### config.mk
export PLATFORM = ihp-sg13g2
export DESIGN_NAME = comparator_2b_bist
export DESIGN_NICKNAME = d
export VERILOG_FILES = /design/src/rtl/comparator_2b_bist.sv
export SDC_FILE = /design/constraint.sdc
export NUM_CORES = 1
export LEC_CHECK = 0
export BUFFER_PORTS_ARGS = -buffer_cell sg13g2_buf_2
export CORE_AREA = 20 20 83 86
export CTS_CLUSTER_DIAMETER = 120
export DETAILED_ROUTE_END_ITERATION = 10
export DIE_AREA = 0 0 103 106
export GPL_TIMING_DRIVEN = 1
export PLACE_DENSITY = 0.51
export SYNTH_ARGS = -nofsm -noshare
export SYNTH_HDL_FRONTEND = slang
export SYNTH_SLANG_ARGS = --single-unit
### constraint.sdc
create_clock -name clk -period 1.84 [get_ports clk]
set_input_delay 0.184 -clock clk [delete_from_list [all_inputs] [get_ports clk]]
set_output_delay 0.184 -clock clk [all_outputs]
set_load 0.1 [all_outputs]
### src/rtl/comparator_2b_bist.sv
// -----------------------------------------------------------------------------
// comparator_2b_bist
//
// Built-in self-test sequencer for a WIDTH-bit magnitude comparator. It walks
// every (A,B) operand pair in A-major order, holds each pair for SETTLE_CYCLES
// cycles, then samples the comparator's three flags for one cycle. Each sampled
// flag triple is compared with the expected {A>B, A==B, A<B}, and failing
// vectors are counted.
//
// Optional feature (compile-time macro BIST_FIRST_FAIL_EN):
//   When defined, the operands and observed flags of the first failing vector
//   of a sweep are captured on fail_a / fail_b / fail_flags.
//
// Parameters
//   WIDTH          operand width; a sweep covers 2**(2*WIDTH) vectors
//   SETTLE_CYCLES  cycles each operand pair is held before sampling (>= 1)
//
// Ports
//   clk         in   clock, rising edge
//   rst_n       in   asynchronous active-low reset
//   start       in   begin a sweep (only honoured while idle or done)
//   A_out       out  operand A to the comparator (registered)
//   B_out       out  operand B to the comparator (registered)
//   A_great_B   in   comparator flag under test
//   A_equal_B   in   comparator flag under test
//   A_less_B    in   comparator flag under test
//   busy        out  sweep in progress
//   done        out  sweep complete, held until the next accepted start
//   pass        out  valid while done=1; 1 when no vector failed
//   err_count   out  number of failing vectors, saturating
//   fail_a      out  (BIST_FIRST_FAIL_EN) operand A of first failing vector
//   fail_b      out  (BIST_FIRST_FAIL_EN) operand B of first failing vector
//   fail_flags  out  (BIST_FIRST_FAIL_EN) observed {gt,eq,lt} of that vector
// -----------------------------------------------------------------------------
module comparator_2b_bist #(
    parameter int WIDTH         = 2,
    parameter int SETTLE_CYCLES = 2
) (
    input  logic               clk,
    input  logic               rst_n,
    input  logic               start,
    output logic [WIDTH-1:0]   A_out,
    output logic [WIDTH-1:0]   B_out,
    input  logic               A_great_B,
    input  logic               A_equal_B,
    input  logic               A_less_B,
    output logic               busy,
    output logic               done,
    output logic               pass,
    output logic [2*WIDTH:0]   err_count
`ifdef BIST_FIRST_FAIL_EN
    ,
    output logic [WIDTH-1:0]   fail_a,
    output logic [WIDTH-1:0]   fail_b,
    output logic [2:0]         fail_flags
`endif
);

    localparam int IW = 2 * WIDTH;
    localparam int EW = 2 * WIDTH + 1;
    // Counter only has to hold SETTLE_CYCLES-1.
    localparam int CW = (SETTLE_CYCLES > 1) ? $clog2(SETTLE_CYCLES) : 1;
    localparam logic [CW-1:0] SETTLE_LOAD = CW'(SETTLE_CYCLES - 1);
    localparam logic [IW-1:0] INDEX_MAX   = '1;

    typedef enum logic [1:0] {
        IDLE   = 2'd0,
        SETTLE = 2'd1,
        CHECK  = 2'd2,
        DONE   = 2'd3
    } state_t;

    state_t            state_reg;
    state_t            state_next;
    logic [IW-1:0]     index_reg;
    logic [IW-1:0]     index_inc;
    logic [WIDTH-1:0]  a_reg;
    logic [WIDTH-1:0]  b_reg;
    logic [CW-1:0]     settle_cnt_reg;
    logic [EW-1:0]     err_count_reg;
    logic              accept;
    logic              vec_fail;
    logic [2:0]        observed;
    logic [2:0]        expected;

    assign accept    = ((state_reg == IDLE) || (state_reg == DONE)) && start;
    assign index_inc = index_reg + IW'(1);
    assign observed  = {A_great_B, A_equal_B, A_less_B};
    assign expected  = {a_reg > b_reg, a_reg == b_reg, a_reg < b_reg};
    // A non-one-hot flag triple can never equal the one-hot expectation, so
    // this single compare also catches one-hot violations.
    assign vec_fail  = (observed != expected);

    // ---------------- state register ----------------
    always_ff @(posedge clk or negedge rst_n) begin
        if (!rst_n) begin
            state_reg <= IDLE;
        end else begin
            state_reg <= state_next;
        end
    end

    // ---------------- next-state logic ----------------
    always_comb begin
        state_next = state_reg;
        case (state_reg)
            IDLE, DONE: if (start) state_next = SETTLE;
            SETTLE:     if (settle_cnt_reg == '0) state_next = CHECK;
            CHECK:      state_next = (index_reg == INDEX_MAX) ? DONE : SETTLE;
            default:    state_next = IDLE;
        endcase
    end

    // ---------------- outputs ----------------
    always_comb begin
        busy = (state_reg == SETTLE) || (state_reg == CHECK);
        done = (state_reg == DONE);
        // err_count is already final once DONE is entered.
        pass = (state_reg == DONE) && (err_count_reg == '0);
    end

    assign A_out     = a_reg;
    assign B_out     = b_reg;
    assign err_count = err_count_reg;

    // ---------------- datapath ----------------
    always_ff @(posedge clk or negedge rst_n) begin
        if (!rst_n) begin
            index_reg      <= '0;
            a_reg          <= '0;
            b_reg          <= '0;
            settle_cnt_reg <= '0;
            err_count_reg  <= '0;
        end else if (accept) begin
            index_reg      <= '0;
            a_reg          <= '0;
            b_reg          <= '0;
            settle_cnt_reg <= SETTLE_LOAD;
            err_count_reg  <= '0;
        end else begin
            case (state_reg)
                SETTLE: begin
                    if (settle_cnt_reg != '0) begin
                        settle_cnt_reg <= settle_cnt_reg - CW'(1);
                    end
                end
                CHECK: begin
                    if (vec_fail && (err_count_reg != '1)) begin
                        err_count_reg <= err_count_reg + EW'(1);
                    end
                    // Index stops at max; the sweep ends instead of wrapping.
                    if (index_reg != INDEX_MAX) begin
                        index_reg      <= index_inc;
                        a_reg          <= index_inc[IW-1:WIDTH];
                        b_reg          <= index_inc[WIDTH-1:0];
                        settle_cnt_reg <= SETTLE_LOAD;
                    end
                end
                default: ;
            endcase
        end
    end

`ifdef BIST_FIRST_FAIL_EN
    logic              fail_seen_reg;
    logic [WIDTH-1:0]  fail_a_reg;
    logic [WIDTH-1:0]  fail_b_reg;
    logic [2:0]        fail_flags_reg;

    // Only the first failure of a sweep is kept; later ones are ignored.
    always_ff @(posedge clk or negedge rst_n) begin
        if (!rst_n) begin
            fail_seen_reg  <= 1'b0;
            fail_a_reg     <= '0;
            fail_b_reg     <= '0;
            fail_flags_reg <= '0;
        end else if (accept) begin
            fail_seen_reg  <= 1'b0;
            fail_a_reg     <= '0;
            fail_b_reg     <= '0;
            fail_flags_reg <= '0;
        end else if ((state_reg == CHECK) && vec_fail && !fail_seen_reg) begin
            fail_seen_reg  <= 1'b1;
            fail_a_reg     <= a_reg;
            fail_b_reg     <= b_reg;
            fail_flags_reg <= observed;
        end
    end

    assign fail_a     = fail_a_reg;
    assign fail_b     = fail_b_reg;
    assign fail_flags = fail_flags_reg;
`endif

endmodule
After elaboration in Yosys (flattened, before gate mapping)
Cells that the tools add are included.
{"block": "word_totals", "inputBits": 6, "latchBits": 0, "ram_bits": 0, "memories": 0, "ff_bits": 16, "output_inout_bits": 12, "word_cells": 58, "mem_bits_ro": 0}
{"block": "op_classes", "shift": 0, "n_eq_ne": 11, "div": 0, "add_sub_neg": 3, "n_mul": 0, "bitwise_logic": 0, "n_reduce_logical": 16, "magnitude_cmp": 2, "muxes": 20}
{"cell": "2-bit 2-to-1 mux", "count": 9}
{"cell": "5-bit 2-to-1 mux", "count": 3}
{"cell": "4-bit 2-to-1 mux", "count": 3}
{"cell": "2-bit AND reduction", "count": 4}
{"cell": "2-bit one-hot mux with 3 select lines", "count": 1}
{"cell": "2-bit nonzero test", "count": 3}
{"cell": "5-bit by 1-bit adder with 5-bit output, second input constant", "count": 1}
{"cell": "5-bit logical NOT", "count": 1}
{"cell": "5-bit != test, second input constant", "count": 1}
{"cell": "4-bit by 1-bit adder with 4-bit output, second input constant", "count": 1}
{"cell": "2-bit equality test, second input constant", "count": 2}
{"cell": "4-bit equality test, second input constant", "count": 1}
{"cell": "2-bit != test, second input constant", "count": 2}
{"cell": "4-bit != test, second input constant", "count": 1}
{"cell": "1-bit logical AND", "count": 3}
{"cell": "1-bit 2-to-1 mux", "count": 3}
{"cell": "3-bit by 2-bit != test with 1-bit output, second input constant", "count": 1}
{"cell": "3-bit != test", "count": 1}
{"cell": "3-bit nonzero test", "count": 1}
{"cell": "2-bit by 1-bit equality test with 1-bit output, second input constant", "count": 1}
{"cell": "2-bit equality test", "count": 1}
{"cell": "2-bit > comparator", "count": 1}
{"cell": "2-bit logical NOT", "count": 1}
{"cell": "1-bit logical OR", "count": 2}
{"cell": "other kinds (4)", "count": 4}

Logic depth before layout (Yosys ltp)
Gate-level depths: netlist of run 1.
{"block": "logic_depth", "ltp_word": 6, "mapped_depth": 7, "mapped_depth_nobuf": 6}

Worst setup path after synthesis of run 1
Ideal clock, no wire load.
{"block": "synth_timing", "path_kind": "flip-flop to output port", "start": "register state_reg[0]", "end": "output port pass", "slack_ns": 0.169, "required_time_ns": 1.656, "arrival_time_ns": 1.487, "n_path_buf": 0, "stages_incl_launch_ff": 4, "path_cell_list": "dfrbpq_1 -> inv_1 -> nor2_1 -> and3_1"}
{"block": "synth_via", "elab_chain_cells": 2}
{"element": "start: declaration", "line_no": "73", "rtl": "state_t state_reg;"}
{"element": "start signal: assignment", "line_no": "99", "rtl": "state_reg <= state_next;"}
{"element": "2-bit equality test"}
{"element": "named net done", "line_no": "48", "rtl": "output logic done,"}
{"element": "1-bit logical AND", "line_no": "119", "rtl": "pass = (state_reg == DONE) && (err_count_reg == '0);"}
{"element": "end: declaration", "line_no": "49", "rtl": "output logic pass,"}
The timed path passes the listed nets, and every way through them passes these cells.

==> results of run 1 <==
==> cell usage in the layout, fill, tap and decap left out, types with 2 or more instances in the layout <==
cell type	instances
and2_1	4
nand4_1	2
o21ai_1	9
dfrbpq_1	12
nand2b_1	2
nand2_1	8
nor4_1	2
and3_1	2
inv_1	7
buf_2	20
xnor2_1	3
a21o_1	2
nor3_1	3
nor2b_1	2
a21oi_1	7
nand3_1	4
and4_1	3
nor2_1	9
==> cells in the mapped netlist <==
master / number
dfrbpq_1: 12
nor2_1: 9
o21ai_1: 9
nand2_1: 8
a21oi_1: 7
inv_1: 7
and2_1: 4
nand3_1: 4
and4_1: 3
nor3_1: 3
xnor2_1: 3
a21o_1: 2
and3_1: 2
nand2b_1: 2
nand4_1: 2
nor2b_1: 2
nor4_1: 2
a22oi_1: 1
and3_2: 1
buf_1: 1
buf_8: 1
mux2_1: 1
nand2b_2: 1
nand3b_1: 1
nor2_2: 1
or2_1: 1
xor2_1: 1
==> metrics by stage <==
step | hold WS (ns) | instances | util (%) | area (um^2)
floorplan | 0.272 | 91 | - | 1350
global placement | 0.299 | 107 | 39.1 | 1480
detailed placement | 0.303 | 107 | 39.1 | 1480
CTS | 0.252 | 110 | 39.9 | 1500
global route | 0.251 | 110 | 39.9 | 1500
finish | 0.252 | 110 | 39.9 | 1500
==> worst reg2reg max path, stage by stage, from the launching register on <==
cell and delay, ns:
dfrbpq_1 0.24, nand2b_2 0.15, and4_1 0.11, nor3_1 0.09, a21o_1 0.22, nand4_1 0.16, mux2_1 0.15
==> power by group through the flow <==
stage	logic (uW)	clock network [uW]	registers (uW)
floorplan	317	0	635
detailed placement	532	0	515
global route	565	98.0	515
global placement	532	0	514
CTS	533	91.0	507
finish	527	84.3	507
==> worst paths after layout <==
| path | startpoint | end | slack (ns) | cells after the start |
|---|---|---|---|---|
| worst max register to register | index_reg[2] | err_count[1] | 0.61 | 6 |
| min in group clk | start | settle_cnt_reg | 0.28 | 3 |
| worst min register to register | settle_cnt_reg | state_reg[1] | 0.31 | 1 |
| worst min-delay path | rst_n | err_count[1] | 0.25 | 1 |
| max in group asynchronous | rst_n | settle_cnt_reg | 1.33 | 2 |
| worst max-delay path | index_reg[2] | err_count[1] | 0.61 | 6 |
==> per-layer routing <==
layer | track usage (%) | wire length (um)
Metal5 | 0 | 0
Metal4 | 0 | 15
Metal3 | 5.76 | 1220
Metal2 | 8.37 | 1290
==> cells by family after synthesis <==
group / synth area share, %
xor gates and xnor gates: 4.31
DFF: 43.7
muxes: 1.35
buffers and inverters: 5.12
and+or+nand+nor: 32.1
AOI/OAI and AO/OA: 13.5
==> area by class of cell <==
cell class              count  area, um^2  share of cell area, %
clock buffers               3        27.2                   1.81
inverters                   7        38.1                   2.53
multi-input cells          70         689                   45.8
flip-flops and latches     12         588                   39.1
repair buffers             18         161                   10.7
==> key figures, run 1 <==
Power and ir drop
  • Gate power share: 47.1%
  • Power Density: 744 nW/um^2
  • Sequential share of power: 45.4%
  • Share of power burned in the clock network: 7.5%
  • Sw Ratio: 44.8%
  • Net Sw Power: 501 uW
  • Worst IR Drop VDD: 4.39 mV
  • Int Pwr: 618 uW
  • Total power: 1120 uW
  • P_leak: 0.145 uW

Logic synthesis
  • Synthesis-stage register bit count: 12
  • Syn_area_per_cell: 14.8 um^2
  • Area of the mapped netlist: 1350 um^2
  • Top cells by area, synth: dfrbpq_1, o21ai_1, nor2_1
  • Syn nets: 97
  • Largest area contributor in the netlist: dfrbpq_1
  • Gate count after technology mapping: 91
  • Netlist cell types: 27
  • Syn. warnings: 1
  • Register area share after synthesis: 43.7%
  • Post-synth top area share: 43.7%

Critical path
  • Slowest-stage cell, CP: dfrbpq_1
  • Delay-heaviest family, CP: simple AND/OR/NAND/NOR gates
  • Worst setup SP type: register
  • Buf/Inv on CP: 0
  • Worst Setup End Kind: register
  • Worst EP arrival: 1.29 ns
  • WS Path Type: register to register
  • Crit path cell chain: nand2b_2, and4_1, nor3_1, a21o_1, nand4_1, mux2_1
  • CP Max Fanout: 8
  • CP max stage delay: 0.24 ns
  • WP data required: 1.90 ns

Timing
  • Setup TNS: 0 ns
  • Fin. max-slew vios: 0
  • Fin worst setup slack: 0.614 ns
  • Slew Limit Headroom: 91.3%
  • Final Hold Fails: 0
  • RSZ-0062 raised after global routing: false
  • Fin crit period: 1.23 ns
  • Setup Skew: 0.00460 ns
  • Slew @ Worst Pin: 0.218 ns
  • Final Cycle Share: 66.7%
  • Final setup violation count: 0
  • Max-fanout violation count: 0
  • Max Freq: 815 MHz

Layout
  • Filler Cells Inserted: 253
  • Share of layout cells above drive strength 1: 20.9%
  • Area growth syn-to-layout: 11.7%
  • Largest register FFs: 5
  • Ant diodes: 0
  • # nets final: 118

Clocking
  • CTS Buf Count: 3
  • CTS tree: done
  • Root Driver: buf_2
  • Clock Sinks: 12
  • Hold Buf Count CTS: 0
  • Post-cts resize count: 0
  • Skew-Pair Late Insertion Delay: 0.17 ns
  • CTS H-tree depth: 1
  • Post-CTS Setup Inserts: 0
  • Max clock buf depth: 2
  • Clk pin slew, worst setup/hold paths: 0.07 ns

Global routing
  • Vias in the first global route: 713
  • Largest net degree at the start of global routing: 9
  • GRT Total Usage: 3.44%
  • Initial antenna violation count: 0
  • First-pass GRT wire length: 4100 um
  • Grt ovf: 0

Detailed routing
  • Routed Wire Length: 2520 um
  • Wire per inst: 22.9 um
  • Via count: 668
  • DRT iter0 DRCs: 15
  • DRC: 0
  • Routed Antenna Nets: 0
  • Vias per cell: 6.07
  • 1st-pass router iterations: 4

Run
  • Max cap viols: 0

Die
  • FP Rows: 16
  • Die Wd: 103 um
  • Die Y-Extent: 106 um
  • Ports: 18
  • Starting Density: 35.7%
  • Die area: 10900 um^2
  • N_taps: 0
  • Core box area: 3770 um^2

Status
  • Outcome: complete, no violations

Placed design
  • Worst slack, placed: 0.630 ns
  • I/O Buffers: 17
  • Final GP Congestion: 0.478
  • Final HPWL DP: 2040 um

Min path
  • Hold Crit Class: primary input to asynchronous set/reset pin
Note: power is estimated with default switching activity, not from simulation.
==> run 2: changes to the inputs <==
PLACE_DENSITY = 0.53   (was 0.51)
clock period = 1.08 ns   (was 1.84 ns; I/O delays follow)
==> run 2 against run 1 <==
  * Flip-flop and latch count did not move
  * Count of clock-buffer cells in the layout up 1
  * Clock power rose by 87%
  * Clock skew decreased by 0.00051 ns
==> key figures, run 2 (same netlist as run 1, synthesis figures left out) <==
Power and ir drop
  • Worst IR Drop VDD: 9.22 mV (was 4.39 mV)
  • Int Pwr: 1190 uW (was 618 uW)
  • Sequential share of power: 41.0% (was 45.4%)
  • Gate power share: 51.4% (was 47.1%)
  • Net Sw Power: 889 uW (was 501 uW)
  • Power Density: 1220 nW/um^2 (was 744 nW/um^2)
  • Share of power burned in the clock network: 7.6% (was 7.5%)
  • P_leak: 0.135 uW (was 0.145 uW)
  • Sw Ratio: 42.9% (was 44.8%)

Critical path
  • Worst setup SP type: register (unchanged)
  • WP data required: 1.14 ns (was 1.90 ns)
  • Flop2flop setup slack: 0.01 ns (was 0.61 ns)
  • Delay-heaviest family, CP: simple AND/OR/NAND/NOR gates (unchanged)
  • CP Max Fanout: 8 (unchanged)
  • CP Launch Point: index_reg[2] (unchanged)
  • Worst Setup End Kind: register (unchanged)
  • WS Path Type: register to register (unchanged)
  • Reg2reg end: err_count[1] (unchanged)
  • Worst Setup EP: err_count[1] (unchanged)
  • RR Startpoint: index_reg[2] (unchanged)
  • CP max stage delay: 0.21 ns (was 0.24 ns)
  • Slowest-stage cell, CP: dfrbpq_2 (was dfrbpq_1)
  • Worst Reg-to-Reg Cells: 6 (unchanged)
  • Worst EP arrival: 1.13 ns (was 1.29 ns)
  • WP depth: 6 (unchanged)
  • Crit path cell chain: nand2b_2, and4_1, nor3_2, a21o_2, nand4_1, mux2_1 (was nand2b_2, and4_1, nor3_1, a21o_1, nand4_1, mux2_1)
  • Buf/Inv on CP: 0 (unchanged)

Die
  • N_taps: 0 (unchanged)
  • Ports: 18 (unchanged)
  • Starting Density: 35.7% (unchanged)
  • Die area: 10900 um^2 (unchanged)
  • Die Wd: 103 um (unchanged)
  • Core box area: 3770 um^2 (unchanged)
  • FP Rows: 16 (unchanged)
  • Die Y-Extent: 106 um (unchanged)

Timing
  • Fin. max-slew vios: 0 (unchanged)
  • Max Freq: 938 MHz (was 815 MHz)
  • Final Hold Fails: 0 (unchanged)
  • Setup Skew: 0.00409 ns (was 0.00460 ns)
  • Final Cycle Share: 98.8% (was 66.7%)
  • Slew @ Worst Pin: 0.219 ns (was 0.218 ns)
  • Final setup violation count: 0 (unchanged)
  • Fin crit period: 1.07 ns (was 1.23 ns)
  • Max-fanout violation count: 0 (unchanged)
  • RSZ-0062 raised after global routing: true (was false)
  • Slew Limit Headroom: 91.3% (about the same)

Layout
  • # nets final: 133 (was 118)
  • Largest register FFs: 5 (unchanged)
  • Most frequent cells in the layout: buf_2, buf_1, o21ai_1 (was buf_2, dfrbpq_1, nor2_1, o21ai_1, nand2_1)
  • Fin cells: 126 (was 110)
  • Share of layout cells above drive strength 1: 31.0% (was 20.9%)
  • Filler Cells Inserted: 244 (was 253)
  • Area growth syn-to-layout: 26.8% (was 11.7%)
  • Commonest non-fill, non-tap cell in the layout: buf_2 (unchanged)
  • Final Util: 45.2% (was 39.9%)
  • Ant diodes: 0 (unchanged)

Clocking
  • CTS tree: done (unchanged)
  • Clk pin slew, worst setup/hold paths: 0.07 ns (about the same)
  • Clock Sinks: 12 (unchanged)
  • CTS H-tree depth: 1 (unchanged)
  • CTS Buf Count: 3 (unchanged)
  • Root Driver: buf_2 (unchanged)
  • Hold Buf Count CTS: 0 (unchanged)
  • Max clock buf depth: 2 (unchanged)
  • Skew-Pair Late Insertion Delay: 0.17 ns (about the same)

Detailed routing
  • DRT iter0 DRCs: 38 (was 15)
  • 1st-pass router iterations: 4 (unchanged)
  • Via count: 711 (was 668)
  • Routed Wire Length: 2630 um (was 2520 um)
  • Wire per inst: 20.9 um (was 22.9 um)
  • DRC: 0 (unchanged)
  • Routed Antenna Nets: 0 (unchanged)
  • Vias per cell: 5.64 (was 6.07)

Global routing
  • Largest net degree at the start of global routing: 9 (unchanged)
  • Grt ovf: 0 (unchanged)
  • GRT Total Usage: 3.54% (was 3.44%)
  • Initial antenna violation count: 0 (unchanged)
  • First-pass GRT wire length: 4280 um (was 4100 um)
  • Vias in the first global route: 744 (was 713)

Placed design
  • Final HPWL DP: 2180 um (was 2040 um)
  • Placed cells: 121 (was 107)
  • I/O Buffers: 17 (unchanged)
  • Final GP Congestion: 0.485 (was 0.478)

Run
  • Max cap viols: 0 (unchanged)

Status
  • Outcome: complete, no violations (unchanged)

Min path
  • Hold Crit Class: primary input to asynchronous set/reset pin (unchanged)
[run 2: cell types whose count changed in the layout (fill, tap and decap cells not counted), moves of 2 or more]
cell,before,now
dfrbpq_1,12,7
dfrbpq_2,0,5
buf_2,20,22
buf_1,1,12
buf_8,0,2
[run 2: worst min-delay path by stage]
stage | start | end | slack (ns)
5_1_grt | rst_n | state_reg[0] | 0.13
6_report | rst_n | state_reg[0] | 0.14
3_5_place_dp | settle_cnt_reg | state_reg[1] | 0.30
4_1_cts | rst_n | err_count[0] | 0.13
3_3_place_gp | settle_cnt_reg | state_reg[1] | 0.29
2_1_floorplan | rst_n | err_count[0] | 0.21
[run 2: timing repair]
item	in CTS	in global routing
setup endpoints to repair	6	9
pin swaps	2	8
resized for setup	4	6
setup buffers	0	1
cloned	0	0
[run 2: layer usage]
metal | wire length [um] | global-route usage [%] | part of all wire (%)
Metal4 | 75 | 0 | 2.9
Metal3 | 1120 | 5.33 | 43
Metal2 | 1440 | 9.43 | 55
Metal5 | 0 | 0 | 0
[run 2: area by class of cell]
cell class	instances	area, um^2	area share (%)
multi-input cells	70	724	42.4
flip-flops and latches	12	597	35.0
inverters	7	38.1	2.23
clock buffers	4	34.5	2.02
repair buffers	33	314	18.4
[run 2: through the flow]
stage	instance area, um^2	hold WS, ns	power [uW]	setup TNS (ns)	worst slack [ns]
floorplan	1360	0.205	1640	-0.815	-0.200
global placement	1610	0.293	1850	-0.0237	-0.0226
detailed placement	1610	0.298	1860	-0.0865	-0.0560
CTS	1670	0.133	2040	0	0.00255
global route	1710	0.129	2190	-0.224	-0.0576
finish	1710	0.141	2080	0	0.0134
[run 2: worst reg2reg max path, delay by kind of cell, from the launching register on]
| family | cells | stage delay, ns |
|---|---|---|
| and+or+nand+nor | 4 | 0.43 |
| DFF | 1 | 0.21 |
| AOI/OAI and AO/OA | 1 | 0.16 |
| muxes | 1 | 0.15 |
[run 2: power groups by stage]
stage | Clock (uW) | Combinational [uW] | Sequential [uW]
2_1_floorplan | 0 | 549 | 1090
3_3_place_gp | 0 | 992 | 858
6_report | 158 | 1070 | 851
5_1_grt | 184 | 1140 | 862
4_1_cts | 169 | 1020 | 846
3_5_place_dp | 0 | 995 | 861
==> run 3: changes to the inputs <==
PLACE_DENSITY = default   (was 0.53)
PLACE_DENSITY_LB_ADDON = 0.1   (was default)
SKIP_LAST_GASP = 1   (was default)
==> run 3 against run 2 <==
  * The flow now finishes with violations (setup timing)
  * Sequential power is 0.5% higher
  * Design area is 0.32% higher
  * Worst setup slack worse by 0.022 ns
  * Utilization is 0.14 points higher
  * Via count is 0.70% lower
  * Fmax is 2.1% lower
  * Critical endpoint is now err_count[2]
  * Largest cell class unchanged
==> key figures, run 3 (same netlist as run 1, synthesis figures left out) <==
Clocking
  • CTS tree: done (unchanged)
  • CTS Buf Count: 3 (unchanged)
  • Root Driver: buf_2 (unchanged)
  • Hold Buf Count CTS: 0 (unchanged)
  • Clock Sinks: 12 (unchanged)
  • Clk pin slew, worst setup/hold paths: 0.07 ns (about the same)
  • Skew-Pair Late Insertion Delay: 0.17 ns (about the same)
  • Max clock buf depth: 2 (unchanged)
  • CTS H-tree depth: 1 (unchanged)

Timing
  • Setup Skew: 0.000795 ns (was 0.00409 ns)
  • Fin worst setup slack: -0.00894 ns (was 0.0134 ns)
  • RSZ-0062 raised after global routing: true (unchanged)
  • Final Hold Fails: 0 (unchanged)
  • Max Freq: 918 MHz (was 938 MHz)
  • Slew @ Worst Pin: 0.216 ns (was 0.219 ns)
  • Slew Limit Headroom: 91.4% (was 91.3%)
  • Final setup violation count: 2 (was 0)
  • Final Cycle Share: 101% (was 98.8%)
  • Max-fanout violation count: 0 (unchanged)
  • Fin crit period: 1.09 ns (was 1.07 ns)
  • Fin. max-slew vios: 0 (unchanged)

Critical path
  • Worst setup SP type: register (unchanged)
  • Flop2flop setup slack: -0.009 ns (was 0.01 ns)
  • Slowest-stage cell, CP: dfrbpq_2 (unchanged)
  • Reg2reg end: err_count[2] (was err_count[1])
  • WP data required: 1.14 ns (about the same)
  • WS Path Type: register to register (unchanged)
  • Worst Setup End Kind: register (unchanged)
  • Top cell by count, worst path: and4_1
  • Delay-heaviest family, CP: simple AND/OR/NAND/NOR gates (unchanged)
  • Crit path cell chain: nand2b_2, and4_1, nor3_2, a21o_1, buf_1, and4_1, nor3_1 (was nand2b_2, and4_1, nor3_2, a21o_2, nand4_1, mux2_1)
  • Worst EP arrival: 1.15 ns (was 1.13 ns)
  • CP Max Fanout: 4 (was 8)
  • CP max stage delay: 0.21 ns (about the same)
  • Buf/Inv on CP: 1 (was 0)
  • RR Startpoint: index_reg[2] (unchanged)
  • Worst Reg-to-Reg Cells: 7 (was 6)

Layout
  • Most frequent cells in the layout: buf_2, buf_1, o21ai_1 (unchanged)
  • Commonest non-fill, non-tap cell in the layout: buf_2 (unchanged)
  • Ant diodes: 0 (unchanged)
  • Fin cells: 128 (was 126)
  • Share of layout cells above drive strength 1: 28.9% (was 31.0%)
  • Area growth syn-to-layout: 27.2% (was 26.8%)
  • Largest register FFs: 5 (unchanged)
  • Filler Cells Inserted: 248 (was 244)
  • Fin area: 1710 um^2 (about the same)
  • # nets final: 136 (was 133)

Power and ir drop
  • Worst IR Drop VDD: 7.96 mV (was 9.22 mV)
  • Total power: 2080 uW (about the same)
  • P_leak: 0.135 uW (about the same)
  • Power Density: 1210 nW/um^2 (was 1220 nW/um^2)

Placed design
  • Final GP Congestion: 0.475 (was 0.485)
  • Placed cells: 119 (was 121)
  • I/O Buffers: 17 (unchanged)
  • Final HPWL DP: 2190 um (was 2180 um)
  • Placed Area: 1590 um^2 (was 1610 um^2)

Status
  • Outcome: finished with violations (was complete, no violations)
  • Failing checks: setup timing

Global routing
  • First-pass GRT wire length: 4420 um (was 4280 um)
  • GRT Total Usage: 3.68% (was 3.54%)
  • Largest net degree at the start of global routing: 8 (was 9)
  • Grt ovf: 0 (unchanged)
  • Vias in the first global route: 771 (was 744)
  • Initial antenna violation count: 0 (unchanged)

Detailed routing
  • 1st-pass router iterations: 4 (unchanged)
  • Wire per inst: 21.2 um (was 20.9 um)
  • Routed Antenna Nets: 0 (unchanged)
  • Routed Wire Length: 2720 um (was 2630 um)
  • Vias per cell: 5.52 (was 5.64)
  • DRC: 0 (unchanged)
  • Via count: 706 (was 711)
  • DRT iter0 DRCs: 20 (was 38)

Die
  • Die area: 10900 um^2 (unchanged)
  • Starting Density: 35.7% (unchanged)
  • Die Wd: 103 um (unchanged)
  • Core box area: 3770 um^2 (unchanged)
  • Ports: 18 (unchanged)
  • N_taps: 0 (unchanged)
  • Die Y-Extent: 106 um (unchanged)
  • FP Rows: 16 (unchanged)

Min path
  • Hold Crit Class: primary input to asynchronous set/reset pin (unchanged)

Run
  • Max cap viols: 0 (unchanged)
run 3: power by group:
part / total, uW / switching, uW / internal (uW)
Clock: 151 / 95.0 / 55.9
Combinational: 1070 / 729 / 346
Sequential: 855 / 77.5 / 777
Total: 2080 / 902 / 1180
run 3: timing repair:
action                                  in CTS  in global routing
endpoints found under the setup margin       4                  7
pin swaps                                    2                  4
setup buffers                                4                  2
resized for setup                            2                  8
hold endpoints to repair                     0                  0
run 3: worst max path at each step:
stage,end,cells after the start,start
2_1_floorplan,err_count[1],7,index_reg[2]
3_3_place_gp,err_count[0],7,index_reg[2]
3_5_place_dp,err_count[0],7,index_reg[2]
4_1_cts,err_count[2],7,index_reg[2]
5_1_grt,err_count[1],6,index_reg[2]
6_report,err_count[2],7,index_reg[2]
run 3: cell type report:
class	count	area, um^2	area share [%]
Clock buffer	3	27.2	1.59
Sequential cell	12	597	34.9
Timing Repair Buffer	36	327	19.1
Inverter	7	38.1	2.22
Multi-Input combinational cell	70	724	42.3
run 3: layer usage:
layer	wire, um	vias up	global-route usage (%)
Metal1	-	396	-
Metal2	1470	308	8.64
Metal3	1240	2	6.39
Metal4	10	0	0
Metal5	0	-	0
run 3: stage by stage:
stage	hold slack [ns]	setup WS [ns]	utilization, %	setup TNS, ns
3_5_place_dp	0.307	0.00135	42.0	0
3_3_place_gp	0.304	0.00362	42.0	0
6_report	0.175	-0.00894	45.4	-0.0115
5_1_grt	0.169	-0.0923	45.4	-0.418
2_1_floorplan	0.205	-0.200	-	-0.815
4_1_cts	0.174	-0.0159	43.9	-0.0428
